<file path="config.mk">
export PLATFORM = ihp-sg13g2
export DESIGN_NAME = pipeline_hazard_ctrl
export DESIGN_NICKNAME = d
export VERILOG_FILES = /design/src/rtl/pipeline_hazard_ctrl.sv
export SDC_FILE = /design/constraint.sdc
export NUM_CORES = 1
export LEC_CHECK = 0
export ABC_CLOCK_PERIOD_IN_PS = 1610
export BUFFER_PORTS_ARGS = -buffer_cell sg13g2_buf_2
export CORE_UTILIZATION = 35
export CTS_CLUSTER_DIAMETER = 200
export DETAILED_ROUTE_END_ITERATION = 10
export GPL_TIMING_DRIVEN = 0
export PLACE_DENSITY_LB_ADDON = 0.05
export SKIP_LAST_GASP = 1
export SYNTH_ARGS = -nofsm -noshare
export SYNTH_HDL_FRONTEND = slang
export SYNTH_SLANG_ARGS = --single-unit
</file>
<file path="constraint.sdc">
create_clock -name CLK -period 1.61 [get_ports CLK]
set_input_delay 0 -clock CLK [delete_from_list [all_inputs] [get_ports CLK]]
set_output_delay 0 -clock CLK [all_outputs]
set_load 0.01 [all_outputs]
</file>
<file path="src/rtl/pipeline_hazard_ctrl.sv">
// pipeline_hazard_ctrl
// Hazard and sequencing controller for the 5-stage RV32I pipeline.
// Produces E-stage operand forwarding selects, stall/flush enables for the
// pipeline registers, a data-memory wait FSM with timeout trap, and a
// saturating count of cycles in which the PC was held.
module pipeline_hazard_ctrl #(
  parameter int ADDRESS_WIDTH = 5,
  parameter int MAX_WAIT      = 16,
  parameter int CNT_WIDTH     = 16
) (
  input  logic                     CLK,
  input  logic                     CLR,
  input  logic [ADDRESS_WIDTH-1:0] Rs1D,
  input  logic [ADDRESS_WIDTH-1:0] Rs2D,
  input  logic [ADDRESS_WIDTH-1:0] Rs1E,
  input  logic [ADDRESS_WIDTH-1:0] Rs2E,
  input  logic [ADDRESS_WIDTH-1:0] RdE,
  input  logic [ADDRESS_WIDTH-1:0] RdM,
  input  logic [ADDRESS_WIDTH-1:0] RdW,
  input  logic [1:0]               ResultSrcE,
  input  logic                     RegWriteM,
  input  logic                     RegWriteW,
  input  logic                     PCSrcE,
  input  logic                     MemAccessM,
  input  logic                     MemReadyM,
  output logic [1:0]               ForwardAE,
  output logic [1:0]               ForwardBE,
  output logic                     StallF,
  output logic                     StallD,
  output logic                     StallE,
  output logic                     StallM,
  output logic                     FlushD,
  output logic                     FlushE,
  output logic                     FlushW,
  output logic                     MemErr,
  output logic [CNT_WIDTH-1:0]     StallCount
);

  localparam int WCNT_W = $clog2(MAX_WAIT + 1);

  typedef enum logic [1:0] {
    ST_RUN  = 2'b00,
    ST_WAIT = 2'b01,
    ST_ERR  = 2'b10
  } state_t;

  state_t                 state_q,     state_d;
  logic [WCNT_W-1:0]      wait_cnt_q,  wait_cnt_d;
  logic                   mem_err_q,   mem_err_d;
  logic [CNT_WIDTH-1:0]   stall_cnt_q, stall_cnt_d;

  logic                   lw_stall_s;
  logic                   mem_stall_s;
  logic                   stall_f_s;

  // Select the freshest in-flight producer for one E-stage source; M beats W, x0 never forwards.
  function automatic logic [1:0] fwd_sel(
    input logic [ADDRESS_WIDTH-1:0] rs,
    input logic [ADDRESS_WIDTH-1:0] rd_m,
    input logic                     we_m,
    input logic [ADDRESS_WIDTH-1:0] rd_w,
    input logic                     we_w
  );
    logic [1:0] sel;
    if (we_m && (rd_m != {ADDRESS_WIDTH{1'b0}}) && (rd_m == rs)) begin
      sel = 2'b10;
    end else if (we_w && (rd_w != {ADDRESS_WIDTH{1'b0}}) && (rd_w == rs)) begin
      sel = 2'b01;
    end else begin
      sel = 2'b00;
    end
    return sel;
  endfunction

  // Forwarding selects; held at RD1E/RD2E while the controller is in reset.
  always_comb begin
    ForwardAE = 2'b00;
    ForwardBE = 2'b00;
    if (CLR) begin
      ForwardAE = 2'b00;
      ForwardBE = 2'b00;
    end else begin
      ForwardAE = fwd_sel(Rs1E, RdM, RegWriteM, RdW, RegWriteW);
      ForwardBE = fwd_sel(Rs2E, RdM, RegWriteM, RdW, RegWriteW);
    end
  end

  // Hazard terms: a load in E feeding D, and a data-memory access that has not completed.
  always_comb begin
    lw_stall_s  = 1'b0;
    mem_stall_s = 1'b0;
    if ((ResultSrcE == 2'b01) && (RdE != {ADDRESS_WIDTH{1'b0}}) &&
        ((RdE == Rs1D) || (RdE == Rs2D))) begin
      lw_stall_s = 1'b1;
    end else begin
      lw_stall_s = 1'b0;
    end
    case (state_q)
      ST_RUN:  mem_stall_s = MemAccessM && !MemReadyM;
      ST_WAIT: mem_stall_s = !MemReadyM;
      ST_ERR:  mem_stall_s = 1'b1;
      default: mem_stall_s = 1'b1;
    endcase
  end

  // Stall/flush enables; a memory wait freezes everything and defers any redirect.
  always_comb begin
    stall_f_s = 1'b0;
    StallD    = 1'b0;
    StallE    = 1'b0;
    StallM    = 1'b0;
    FlushD    = 1'b0;
    FlushE    = 1'b0;
    FlushW    = 1'b0;
    if (CLR) begin
      stall_f_s = 1'b0;
    end else if (mem_stall_s) begin
      stall_f_s = 1'b1;
      StallD    = 1'b1;
      StallE    = 1'b1;
      StallM    = 1'b1;
      FlushW    = 1'b1;
    end else begin
      stall_f_s = lw_stall_s;
      StallD    = lw_stall_s;
      FlushD    = PCSrcE;
      FlushE    = lw_stall_s || PCSrcE;
    end
  end

  assign StallF     = stall_f_s;
  assign MemErr     = mem_err_q;
  assign StallCount = stall_cnt_q;

  // Memory-wait sequencing: count wait cycles and trap into the terminal error state on timeout.
  always_comb begin
    state_d    = state_q;
    wait_cnt_d = wait_cnt_q;
    mem_err_d  = mem_err_q;
    case (state_q)
      ST_RUN: begin
        if (MemAccessM && !MemReadyM) begin
          state_d    = ST_WAIT;
          wait_cnt_d = WCNT_W'(1);
        end else begin
          state_d    = ST_RUN;
        end
      end
      ST_WAIT: begin
        if (MemReadyM) begin
          state_d    = ST_RUN;
          wait_cnt_d = {WCNT_W{1'b0}};
        end else if (wait_cnt_q == WCNT_W'(MAX_WAIT)) begin
          state_d    = ST_ERR;
          mem_err_d  = 1'b1;
        end else begin
          wait_cnt_d = wait_cnt_q + WCNT_W'(1);
        end
      end
      ST_ERR: begin
        state_d   = ST_ERR;
        mem_err_d = 1'b1;
      end
      default: begin
        state_d   = ST_ERR;
        mem_err_d = 1'b1;
      end
    endcase
  end

  // Stall performance counter: one more at every PC-hold cycle, pinned at all-ones.
  always_comb begin
    stall_cnt_d = stall_cnt_q;
    if (stall_f_s && (stall_cnt_q != {CNT_WIDTH{1'b1}})) begin
      stall_cnt_d = stall_cnt_q + CNT_WIDTH'(1);
    end else begin
      stall_cnt_d = stall_cnt_q;
    end
  end

  // State registers; CLR abandons any wait without raising the error.
  always_ff @(posedge CLK or posedge CLR) begin
    if (CLR) begin
      state_q     <= ST_RUN;
      wait_cnt_q  <= {WCNT_W{1'b0}};
      mem_err_q   <= 1'b0;
      stall_cnt_q <= {CNT_WIDTH{1'b0}};
    end else begin
      state_q     <= state_d;
      wait_cnt_q  <= wait_cnt_d;
      mem_err_q   <= mem_err_d;
      stall_cnt_q <= stall_cnt_d;
    end
  end

endmodule

</file>
# ---- Yosys cells after proc, flatten, opt, wreduce, memory -nomap -nowiden
# Cells that the tools add are included.
dict set report word_totals {
  out_inout_bits 28
  register_bits 24
  in_bits 44
  wordCells 69
}
dict set report op_classes {
  bitwise_logic 1
  n_eq_ne 15
  n_addsub 2
  n_reduce_logical 20
  mux 27
}
# cell n
set ops {}
lappend ops {{$eq 5x5->1} 6}
lappend ops {{$add 16x1->16 const B} 1}
lappend ops {{$ne 16x16->1 const B} 1}
lappend ops {{$mux 5} 3}
lappend ops {{$reduce_bool 5->1} 3}
lappend ops {{$mux 1} 14}
lappend ops {{$mux 2} 6}
lappend ops {{$logic_and 1x1->1} 10}
lappend ops {{$pmux 5 s2} 1}
lappend ops {{$ne 2x2->1 const B} 3}
lappend ops {{$ne 3x3->1 const B} 2}
lappend ops {{$reduce_and 3->1} 2}
lappend ops {{$add 5x1->5 const B} 1}
lappend ops {{$eq 5x5->1 const B} 1}
lappend ops {{$eq 2x1->1 const B} 2}
lappend ops {{$pmux 1 s2} 2}
lappend ops {{$pmux 2 s2} 1}
lappend ops {{$logic_not 2->1} 1}
lappend ops {{$logic_or 1x1->1} 2}
lappend ops {{$reduce_bool 2->1} 1}
lappend ops {{$logic_not 1->1} 1}
lappend ops {{$not 1->1} 1}

# ---- Depth between registers and ports, before layout
# Gate-level depths: netlist (run 1).
dict set report logic_depth {
  word_depth 7
  depth_mapped 8
  ltp_nobuf 6
}

# ---- Worst setup path before layout (run 1)
# Ideal clock, no wire load.
dict set report synth_timing {
  kind {flip-flop to flip-flop}
  startpoint {register stall_cnt_q[7], in the netlist StallCount[7]}
  endpoint {register stall_cnt_q[0], in the netlist StallCount[0]}
  path_buffers 1
  period_less_slack_ps 1137
  stages_incl_launch_ff 8
  setup_slack_ps 473
  t_arrival_ps 1007
  path_cell_list {dfrbpq_1 and4_2 nand4_1 nor2_1 nand2b_1 buf_8 nand3_1 xnor2_1}
}
dict set report synth_via {
  elab_chain_len 2
}
# item line
set synth_lines {}
lappend synth_lines {{from (decl)} 50} ;# logic [CNT_WIDTH-1:0] stall_cnt_q, stall_cnt_d;
lappend synth_lines {{from (signal assigned)} 187} ;# stall_cnt_q <= {CNT_WIDTH{1'b0}};
lappend synth_lines {{from (signal assigned)} 192} ;# stall_cnt_q <= stall_cnt_d;
lappend synth_lines {{$ne 16x16->1} 174} ;# if (stall_f_s && (stall_cnt_q != {CNT_WIDTH{1'b1}})) begin
lappend synth_lines {{$logic_and 1x1->1} 174}
# No other way between the ends.
# A chain may end at the register's enable or synchronous reset.

# ---- Worst setup path after layout (run 1)
# Same ends and word-level chain as after synthesis.

==> results_tabular.tex, run 1 <==
\begin{tabular}{lr}
\hline
Metric & Value \\
\hline
\multicolumn{2}{l}{\textbf{Hold path}} \\
Class of the tightest hold or removal check & primary input to register \\
\multicolumn{2}{l}{\textbf{Cells and area}} \\
Finished Core Util & 45.1\% \\
Number of inserted filler cells in the final layout & 549 \\
FF/Latch Area & 1180 µm² \\
Area of combinational cells with multiple inputs & 1710 µm² \\
Total inserted antenna cells & 0 \\
Area delta synth->final & 25.1\% \\
Fraction of layout instances using a drive strength above 1 & 31.4\% \\
Final-stage net count & 320 \\
\multicolumn{2}{l}{\textbf{Global routing}} \\
Largest net degree at the start of global routing & 9 \\
GRT Residual Overflow & 0 \\
Antenna violations before repair & 0 \\
Number of global-route vias before repair & 1627 \\
First-pass GRT wire length & 10300 µm \\
GRT Overall Usage & 5.70\% \\
\multicolumn{2}{l}{\textbf{Worst setup path}} \\
Crit path launch type & register \\
CP Class & register to register \\
Endpoint required time on the critical path & 1.68 ns \\
Arrival time worst endpoint & 1.49 ns \\
Worst-path fanout max & 8 \\
Reg2reg setup slack & 0.19 ns \\
Sort of element at the end of the critical path & register \\
\multicolumn{2}{l}{\textbf{Pwr}} \\
LEAKAGE & 302 nW \\
Power density cells & 410 nW/µm² \\
Power Total & 1.55 mW \\
Worst IR drop on VDD & 2970 µV \\
\multicolumn{2}{l}{\textbf{Clock network}} \\
Number of buffers created by CTS & 5 \\
Root buf cell & sg13g2\_buf\_4 \\
Bufs on Longest Clock Path & 2 \\
Count of cells resized by post-cts repair & 0 \\
Source-to-sink clock delay at the later pin of the worst-skew pair & 0.20 ns \\
H-tree depth & 2 \\
Clock transition at the registers of the reported paths & 0.05 ns \\
Clock tree from TritonCTS & done \\
Post-CTS repair timing setup buffer count & 0 \\
Sinks on the clock net & 24 \\
Count of hold buffers inserted by post-cts repair & 0 \\
\multicolumn{2}{l}{\textbf{Status}} \\
Result of the run & finished clean \\
\multicolumn{2}{l}{\textbf{STA}} \\
Worst-case clock skew & 0.00480 ns \\
Worst path setup slack after routing & 0.191 ns \\
Worst max-slew margin expressed relative to the limit & 88.5\% \\
Final setup vio count & 0 \\
Worst Tran Pin Value & 0.287 ns \\
Fmax & 0.705 GHz \\
Unrepaired setup endpoints after global routing & no \\
Hold Violations, Final & 0 \\
Total negative setup slack & 0 ns \\
Max-slew violation count & 0 \\
Tcrit/Tclk final & 88.1\% \\
Number of max-fanout violations in the final report & 0 \\
Final critical path time including I/O delays and setup & 1.42 ns \\
\multicolumn{2}{l}{\textbf{Routing}} \\
Final wirelength & 6610 µm \\
Detail-routed via count per cell & 5.46 \\
\# DRC & 0 \\
Antenna-violating nets left & 0 \\
Drt first pass iters & 4 \\
Metal2 wire length & 3380 µm \\
First DRT Iteration DRCs & 54 \\
Metal3 wire length & 3230 µm \\
Overall via count from detail\_route & 1495 \\
Routed wire length on Metal4 & 1 µm \\
Detail-routed net length per standard cell & 24.1 µm \\
\multicolumn{2}{l}{\textbf{Yosys}} \\
Cells after Synth & 192 \\
Top flip-flop cell by instance count after synthesis & sg13g2\_dfrbpq\_1 \\
Post-synthesis cell area & 3030 µm² \\
Average size of a mapped cell & 15.8 µm² \\
Portion of synthesized cell area occupied by the leading cell type & 38.8\% \\
Commonest cells post-synth & 24 x sg13g2\_dfrbpq\_1, 24 x sg13g2\_xor2\_1, 21 x sg13g2\_xnor2\_1, 14 x sg13g2\_nor2\_1 \\
Yosys warning total & 1 \\
Synth area leader & sg13g2\_dfrbpq\_1 \\
Synthesized netlist net count & 236 \\
Proportion of synthesized chip area in sequential cells & 38.8\% \\
Post-synthesis sequential element count & 24 \\
Number of different library cells in the post-synthesis netlist & 28 \\
Area contributors post-synth & sg13g2\_dfrbpq\_1 39\%, sg13g2\_xor2\_1 12\%, sg13g2\_xnor2\_1 10\%, sg13g2\_and2\_1 3.9\%, sg13g2\_nand3\_1 3.9\% \\
\multicolumn{2}{l}{\textbf{Placement}} \\
Placer's final routability congestion estimate & 0.564 \\
Post-Place Setup Slack & 0.180 ns \\
Count of input and output buffers & 71 \\
HPWL after detailed placement & 5560 µm \\
\multicolumn{2}{l}{\textbf{Job}} \\
Max Cap Violations & 0 \\
\multicolumn{2}{l}{\textbf{Floorplan}} \\
Chip width & 128 µm \\
Number of top-level pins & 72 \\
Die Area & 16400 µm² \\
Tapcells & 0 \\
Area of the core & 8400 µm² \\
Initial cell density of the core & 36.0\% \\
Site row count & 24 \\
Chip Height & 128 µm \\
\hline
\end{tabular}
## stage by stage
| step | cell area [µm²] | hold slack, ns | cells |
|---|---|---|---|
| 6_report | 3790 | 0.0125 | 274 |
| 5_1_grt | 3790 | 0.0126 | 274 |
| 4_1_cts | 3790 | 0.00767 | 274 |
| 3_5_place_dp | 3710 | 0.217 | 269 |
| 3_3_place_gp | 3670 | 0.214 | 263 |
| 2_1_floorplan | 3030 | 0.0393 | 192 |
## worst max-delay path, stage by stage (launching register included)
cell	delay [ns]
sg13g2_dfrbpq_1	0.22
sg13g2_and4_2	0.23
sg13g2_nand4_1	0.15
sg13g2_nor2_1	0.11
sg13g2_nand2b_1	0.15
sg13g2_buf_8	0.11
sg13g2_buf_1	0.13
sg13g2_nand3_1	0.09
sg13g2_xnor2_1	0.09
## power breakdown
group | internal, mW | switching [mW]
sequential | 0.920 | 0.0652
clock | 0.115 | 0.129
combinational | 0.175 | 0.148
total | 1.21 | 0.343
## layout by cell type, fill, tap and decap left out, drive strengths merged
cell type and instances:
or2 1, xnor2 21, inv 8, nand2b 7
a22oi 2, nand4 9, buf 89, mux2 1
nor2 14, nor4 7, and3 3, or4 3
xor2 24, a21oi 5, and4 3, dfrbpq 24
nor2b 6, o21ai 9, and2 13, nand3 13
nor3 7, nand2 5
## registers in the layout, summed over array words and instances, names as in the netlist
signal,cells
StallCount,16
wait_cnt_q,5
state_q,2
MemErr,1
## per-layer routing
| metal | global-route usage [%] | part of all wire [%] |
|---|---|---|
| Metal3 | 10.1 | 49 |
| Metal4 | 0 | 0.015 |
| Metal5 | 0 | 0 |
| Metal2 | 13.0 | 51 |
## final timing paths
check / start / depth (start not counted) / end
max: StallCount[7] / 8 / StallCount[0]
min in group asynchronous: CLR / 3 / StallCount[5]
max in group asynchronous: CLR / 4 / wait_cnt_q[1]
min: MemReadyM / 2 / state_q[0]
max reg2reg: StallCount[7] / 8 / StallCount[0]
min reg2reg: MemErr / 1 / MemErr
## logic make-up (layout without fill, tap and decap cells)
group | Yosys count | count (layout) | share of synthesized area (%)
AND/OR/NAND/NOR | 91 | 91 | 29.4
AO/OA/AOI/OAI | 16 | 16 | 4.91
XOR/XNOR | 45 | 45 | 21.6
flip-flops | 24 | 24 | 38.8
buffers and inverters | 15 | 97 | 4.68
multiplexers | 1 | 1 | 0.600
## final cells by class
type,count,area share (%)
multi-input cells,153,45.1
plain buffers,7,2.59
repair buffers,77,18.2
flip-flops and latches,24,31.0
inverters,8,1.15
clock buffers,5,1.92
No activity file was read; power rests on OpenSTA's default activity.
==> run 2, diff against run 1 <==
==> constraint.sdc (replaced) <==
create_clock -name CLK -period 1.61 [get_ports CLK]
set_input_delay 0.2415 -clock CLK [delete_from_list [all_inputs] [get_ports CLK]]
set_output_delay 0.2415 -clock CLK [all_outputs]
set_load 0.01 [all_outputs]
==> run 2 against run 1 <==
Net effect: worst setup slack worse by 0.049 ns; via count up 3.7%; global-route usage is essentially flat; sequential share of layout area decreased by 0.56 points; core utilization rose by 0.82 points; register-to-register slack about the same; final area is 1.8% higher; wire length increased by 1.3%; maximum frequency decreased by 3.3%; first-iteration DRC count decreased by 11%; critical path depth up 1; total power increased by 0.61%; highest routed layer is now Metal5.
==> results_tabular.tex, run 2 (synthesis gave the netlist of run 1 again) <==
\begin{tabular}{lr}
\hline
Metric & Value \\
\hline
\multicolumn{2}{l}{\textbf{Status}} \\
Result of the run & finished clean \\
\multicolumn{2}{l}{\textbf{Clock network}} \\
Sinks on the clock net & 24 (unchanged) \\
Root buf cell & sg13g2\_buf\_4 \\
Bufs on Longest Clock Path & 2 (unchanged) \\
Clock transition at the registers of the reported paths & 0.04 ns (about the same) \\
Clock tree from TritonCTS & done \\
Number of buffers created by CTS & 5 (unchanged) \\
Source-to-sink clock delay at the later pin of the worst-skew pair & 0.20 ns (about the same) \\
H-tree depth & 2 (unchanged) \\
\multicolumn{2}{l}{\textbf{Placement}} \\
Post-Place Setup Slack & -0.0846 ns (-0.265 ns) \\
HPWL after detailed placement & 5560 µm (unchanged) \\
Count of input and output buffers & 71 (unchanged) \\
Placed inst area & 3710 µm² (unchanged) \\
Placer's final routability congestion estimate & 0.564 (unchanged) \\
\multicolumn{2}{l}{\textbf{Worst setup path}} \\
CP Class & primary input to primary output \\
Highest-delay cell along the critical path & sg13g2\_or4\_2 \\
Crit path launch type & primary input \\
Depth of the worst register-to-register path & 8 (unchanged) \\
Endpoint required time on the critical path & 1.37 ns (-0.31 ns) \\
Cell breakdown of the critical path & buf\_2, or4\_2, o21ai\_1, o21ai\_1, buf\_4, buf\_8, buf\_8, and2\_1, buf\_2 \\
Sort of element at the end of the critical path & primary output \\
Reg2reg setup slack & 0.18 ns (about the same) \\
Arrival time worst endpoint & 1.23 ns (-0.26 ns) \\
Crit path max-delay family & buffers and inverters \\
Launch instance of the worst register-to-register path & StallCount[7] \\
End of the worst register-to-register path & StallCount[0] \\
Worst-path fanout max & 8 (unchanged) \\
Stage delay of the slowest cell on the critical path & 0.25 ns (+0.02 ns) \\
Number of buffer and inverter stages on the critical path & 5 (+3) \\
\multicolumn{2}{l}{\textbf{STA}} \\
Worst hold slack & 0.251 ns (+0.239 ns) \\
Tcrit/Tclk final & 91.2\% (+3.0 points) \\
Fmax & 0.681 GHz (-3.3\%) \\
Worst-case clock skew & 0.00437 ns (-0.000424 ns) \\
Final setup vio count & 0 (unchanged) \\
Worst path setup slack after routing & 0.142 ns (-0.0490 ns) \\
Total negative setup slack & 0 ns (unchanged) \\
Final critical path time including I/O delays and setup & 1.47 ns (+0.0490 ns) \\
Max-slew violation count & 0 (unchanged) \\
Worst Tran Pin Value & 0.288 ns (+0.000469 ns) \\
Unrepaired setup endpoints after global routing & no \\
Worst max-slew margin expressed relative to the limit & 88.5\% (about the same) \\
Number of max-fanout violations in the final report & 0 (unchanged) \\
Hold Violations, Final & 0 (unchanged) \\
\multicolumn{2}{l}{\textbf{Hold path}} \\
Min-Delay Path Depth & 2 (unchanged) \\
Class of the tightest hold or removal check & primary input to register \\
Hold EP & state\_q[0] \\
Min-delay src & MemReadyM \\
\multicolumn{2}{l}{\textbf{Floorplan}} \\
Site row count & 24 (unchanged) \\
Area of the core & 8400 µm² (unchanged) \\
Die Area & 16400 µm² (unchanged) \\
Number of top-level pins & 72 (unchanged) \\
Tapcells & 0 (unchanged) \\
Initial cell density of the core & 36.0\% (unchanged) \\
Chip width & 128 µm (unchanged) \\
Chip Height & 128 µm (unchanged) \\
\multicolumn{2}{l}{\textbf{Routing}} \\
Metal3 wire length & 3270 µm (+1.3\%) \\
\# DRC & 0 (unchanged) \\
Detail-routed via count per cell & 5.54 (+1.5\%) \\
Drt first pass iters & 4 (unchanged) \\
Detail-routed net length per standard cell & 23.9 µm (-0.87\%) \\
Antenna-violating nets left & 0 (unchanged) \\
Metal2 wire length & 3350 µm (-0.80\%) \\
Overall via count from detail\_route & 1550 (+3.7\%) \\
Routed wire length on Metal4 & 68 µm (+6700\%) \\
First DRT Iteration DRCs & 48 (-11\%) \\
Final wirelength & 6690 µm (+1.3\%) \\
\multicolumn{2}{l}{\textbf{Cells and area}} \\
FF/Latch Area & 1180 µm² (unchanged) \\
Area of combinational cells with multiple inputs & 1720 µm² (+0.42\%) \\
Most frequent cells in the layout & 72 x sg13g2\_buf\_2, 24 x sg13g2\_dfrbpq\_1, 24 x sg13g2\_xor2\_1 \\
Finished Core Util & 45.9\% (+0.82 points) \\
Area delta synth->final & 27.4\% \\
Number of inserted filler cells in the final layout & 552 (+0.55\%) \\
Commonest non-fill, non-tap cell in the layout & sg13g2\_buf\_2 \\
Final-stage net count & 326 (+1.9\%) \\
Fraction of layout instances using a drive strength above 1 & 32.1\% (+0.76 points) \\
Total inserted antenna cells & 0 (unchanged) \\
Max FFs per register & 16 (unchanged) \\
Post-route design area & 3860 µm² (+1.8\%) \\
\multicolumn{2}{l}{\textbf{Job}} \\
Max Cap Violations & 0 (unchanged) \\
\multicolumn{2}{l}{\textbf{Pwr}} \\
Power density cells & 405 nW/µm² (-1.2\%) \\
Worst IR drop on VDD & 2970 µV (-0.20\%) \\
LEAKAGE & 297 nW (-1.6\%) \\
\multicolumn{2}{l}{\textbf{Global routing}} \\
Metal2 capacity usage during global routing & 13.1\% (+0.058 points) \\
Antenna violations before repair & 0 (unchanged) \\
GRT Overall Usage & 5.73\% (+0.025 points) \\
Gr busiest metal & Metal2 \\
First-pass GRT wire length & 10400 µm (+0.43\%) \\
Number of global-route vias before repair & 1642 (+0.92\%) \\
Metal3 Use GR & 10.1\% (+0.044 points) \\
GRT Residual Overflow & 0 (unchanged) \\
Largest net degree at the start of global routing & 9 (unchanged) \\
Metal4 capacity usage during global routing & 0\% (unchanged) \\
\hline
\end{tabular}
-- run 2: layer usage --
layer / vias up / part of all wire [%]
Metal1: 856 / -
Metal2: 671 / 50
Metal3: 21 / 49
Metal4: 2 / 1.0
Metal5: - / 0.045
-- run 2: worst max-delay path by stage --
stage,from,slack [ns],endpoint,depth (start not counted)
CTS,RdE[1],0.003,StallF,11
global placement,CLR,-0.31,ForwardBE[0],6
global route,RdE[2],0.04,StallD,10
detailed placement,RdE[1],-0.08,StallF,11
floorplan,CLR,0.13,ForwardBE[0],4
finish,RdE[0],0.14,StallD,9
-- run 2: through the flow --
step	power, mW	instances
6_report	1.56	280
5_1_grt	1.64	280
4_1_cts	1.57	276
3_5_place_dp	1.33	269
3_3_place_gp	1.32	263
2_1_floorplan	1.16	192
-- run 2: what timing repair did --
| item | CTS | global route |
|---|---|---|
| endpoints found under the setup margin | 2 | 3 |
| hold buffers | 0 | 0 |
| pin swaps | 2 | 4 |
| setup buffers | 2 | 5 |
| resized for setup | 1 | 5 |
-- run 2: worst reg2reg max path, stage by stage (launching register included) --
cell and delay, ns:
sg13g2_dfrbpq_1 0.23, sg13g2_and4_2 0.24, sg13g2_nand4_1 0.15, sg13g2_nor2_1 0.11, sg13g2_nand2b_1 0.15, sg13g2_buf_8 0.11, sg13g2_buf_1 0.13, sg13g2_nand3_1 0.09
sg13g2_xnor2_1 0.09
-- run 2: report_power, final --
part           total (mW)  internal, mW  switching, mW
Combinational       0.333         0.181          0.152
Clock               0.243         0.115          0.128
Sequential          0.986         0.920         0.0657
-- run 2: cell type report --
class                           count  share of cell area (%)
Sequential cell                    24                    30.5
Clock buffer                        5                    1.88
Inverter                            8                    1.13
Timing Repair Buffer               84                    19.6
Buffer                              6                    2.35
Multi-Input combinational cell    153                    44.5
==> run 3, diff against run 2 <==
Settings changed: ABC_CLOCK_PERIOD_IN_PS 1610 to 1700, CTS_CLUSTER_DIAMETER 200 to 50.
Clock period 1.61 ns to 1.7 ns, I/O delays scaled along.
==> run 3 against run 2 <==
Net effect: clock skew is essentially flat; combinational power down 6.3%; sequential share of layout area rose by 0.16 points; core utilization shrank 0.24 points; first-iteration DRC count is 10% higher; largest cell class unchanged; highest routed layer is now Metal4.
==> results_tabular.tex, run 3 (synthesis gave the netlist of run 1 again) <==
\begin{tabular}{lr}
\hline
Metric & Value \\
\hline
\multicolumn{2}{l}{\textbf{Status}} \\
Result of the run & finished clean \\
\multicolumn{2}{l}{\textbf{Worst setup path}} \\
Launching element of the worst setup path & RdE[0] \\
CP Class & primary input to primary output \\
Stage delay of the slowest cell on the critical path & 0.25 ns (about the same) \\
Launch instance of the worst register-to-register path & StallCount[7] \\
Endpoint required time on the critical path & 1.44 ns (+0.07 ns) \\
Sort of element at the end of the critical path & primary output \\
Depth of the worst register-to-register path & 8 (unchanged) \\
Arrival time worst endpoint & 1.35 ns (+0.12 ns) \\
Highest-delay cell along the critical path & sg13g2\_or4\_2 \\
Cell breakdown of the critical path & buf\_2, or4\_2, o21ai\_1, o21ai\_1, buf\_4, buf\_8, buf\_8, and2\_1, buf\_1, buf\_2 \\
Crit path launch type & primary input \\
Worst-path fanout max & 8 (unchanged) \\
\multicolumn{2}{l}{\textbf{STA}} \\
Worst hold slack & 0.265 ns (+0.0138 ns) \\
Total negative setup slack & 0 ns (unchanged) \\
Hold Violations, Final & 0 (unchanged) \\
Worst max-slew margin expressed relative to the limit & 88.5\% (about the same) \\
Worst-case clock skew & 0.00427 ns (-0.000101 ns) \\
Fmax & 0.622 GHz \\
Number of max-fanout violations in the final report & 0 (unchanged) \\
Final setup vio count & 0 (unchanged) \\
Worst Tran Pin Value & 0.287 ns (-0.000470 ns) \\
Unrepaired setup endpoints after global routing & no \\
Tcrit/Tclk final & 94.6\% \\
Max-slew violation count & 0 (unchanged) \\
Final critical path time including I/O delays and setup & 1.61 ns \\
\multicolumn{2}{l}{\textbf{Global routing}} \\
Number of global-route vias before repair & 1627 (-0.91\%) \\
GRT Overall Usage & 5.70\% (-0.025 points) \\
First-pass GRT wire length & 10300 µm (-0.42\%) \\
Antenna violations before repair & 0 (unchanged) \\
Largest net degree at the start of global routing & 9 (unchanged) \\
GRT Residual Overflow & 0 (unchanged) \\
\multicolumn{2}{l}{\textbf{Hold path}} \\
Min-delay src & MemReadyM \\
Class of the tightest hold or removal check & primary input to register \\
Min-Delay Path Depth & 2 (unchanged) \\
\multicolumn{2}{l}{\textbf{Cells and area}} \\
Final-stage net count & 324 (-0.61\%) \\
Max FFs per register & 16 (unchanged) \\
Area delta synth->final & 26.7\% \\
Post-route design area & 3840 µm² (-0.52\%) \\
Commonest non-fill, non-tap cell in the layout & sg13g2\_buf\_2 \\
Area of combinational cells with multiple inputs & 1710 µm² (-0.21\%) \\
Fraction of layout instances using a drive strength above 1 & 31.7\% (-0.49 points) \\
Number of inserted filler cells in the final layout & 548 (-0.72\%) \\
FF/Latch Area & 1180 µm² (unchanged) \\
Most frequent cells in the layout & 71 x sg13g2\_buf\_2, 24 x sg13g2\_dfrbpq\_1, 24 x sg13g2\_xor2\_1 \\
Total inserted antenna cells & 0 (unchanged) \\
\multicolumn{2}{l}{\textbf{Pwr}} \\
Power Total & 1.48 mW (-5.4\%) \\
Worst IR drop on VDD & 2820 µV (-5.1\%) \\
Power density cells & 385 nW/µm² (-4.9\%) \\
LEAKAGE & 299 nW (+0.67\%) \\
\multicolumn{2}{l}{\textbf{Floorplan}} \\
Number of top-level pins & 72 (unchanged) \\
Die Area & 16400 µm² (unchanged) \\
Chip width & 128 µm (unchanged) \\
Site row count & 24 (unchanged) \\
Initial cell density of the core & 36.0\% (unchanged) \\
Chip Height & 128 µm (unchanged) \\
Area of the core & 8400 µm² (unchanged) \\
Tapcells & 0 (unchanged) \\
\multicolumn{2}{l}{\textbf{Clock network}} \\
H-tree depth & 2 (unchanged) \\
Bufs on Longest Clock Path & 2 (unchanged) \\
Source-to-sink clock delay at the later pin of the worst-skew pair & 0.20 ns (about the same) \\
Sinks on the clock net & 24 (unchanged) \\
Number of buffers created by CTS & 5 (unchanged) \\
Clock tree from TritonCTS & done \\
Root buf cell & sg13g2\_buf\_4 \\
Clock transition at the registers of the reported paths & 0.04 ns (about the same) \\
\multicolumn{2}{l}{\textbf{Routing}} \\
Drt first pass iters & 4 (unchanged) \\
First DRT Iteration DRCs & 53 (+10\%) \\
\# DRC & 0 (unchanged) \\
Detail-routed net length per standard cell & 24.0 µm (+0.34\%) \\
Overall via count from detail\_route & 1528 (-1.4\%) \\
Final wirelength & 6670 µm (-0.37\%) \\
Antenna-violating nets left & 0 (unchanged) \\
Detail-routed via count per cell & 5.50 (-0.71\%) \\
\multicolumn{2}{l}{\textbf{Placement}} \\
Placer's final routability congestion estimate & 0.564 (unchanged) \\
Placed inst area & 3710 µm² (unchanged) \\
Count of input and output buffers & 71 (unchanged) \\
HPWL after detailed placement & 5560 µm (unchanged) \\
\multicolumn{2}{l}{\textbf{Job}} \\
Max Cap Violations & 0 (unchanged) \\
\hline
\end{tabular}
run 3: changes by cell type in the layout (fill, tap and decap cells not counted):
cell / change
sg13g2_buf_1: -1
sg13g2_nor2_1: +1
sg13g2_nor2_2: -1
sg13g2_buf_2: -1
run 3: area by class of cell:
class	count	area share (%)
Multi-Input combinational cell	153	44.7
Sequential cell	24	30.7
Timing Repair Buffer	81	19.1
Buffer	7	2.55
Clock buffer	5	1.89
Inverter	8	1.14
run 3: worst paths after layout:
check	to	slack (ns)
setup / recovery	StallF	0.09
max in group asynchronous	wait_cnt_q[1]	0.82
setup reg to reg	StallCount[0]	0.26
hold / removal	state_q[0]	0.27
min in group asynchronous	StallCount[5]	0.55
hold reg to reg	MemErr	0.29
run 3: where the power goes:
part           switching [mW]  total (mW)  internal (mW)
sequential             0.0619       0.933          0.871
clock                   0.123       0.231          0.109
combinational           0.142       0.312          0.170
run 3: per-stage QoR:
stage	std cells	worst slack, ns	utilization [%]
floorplan	192	0.190	-
global placement	263	-0.250	43.7
detailed placement	269	-0.0216	44.2
CTS	274	0.0364	45.1
global route	278	0.0155	45.6
finish	278	0.0923	45.6
run 3: metal layers:
layer | wire length [µm] | global-route usage [%] | vias up
Metal3 | 3260 | 10.1 | 8
Metal4 | 33 | 0 | 0
Metal2 | 3370 | 13.0 | 667
Metal5 | 0 | 0 | -
Metal1 | - | - | 853
run 3: worst max-delay path: cells and delay by family:
kind | cells | cell delay [ns]
buf+inv | 6 | 0.48
simple gates | 2 | 0.33
compound gates | 2 | 0.29
run 3: repair_timing:
item                       4_1_cts  5_1_grt
pin swaps                        0        3
setup endpoints to repair        1        2
gates resized for setup          1        3
hold buffers                     0        0
setup buffers                    0        4
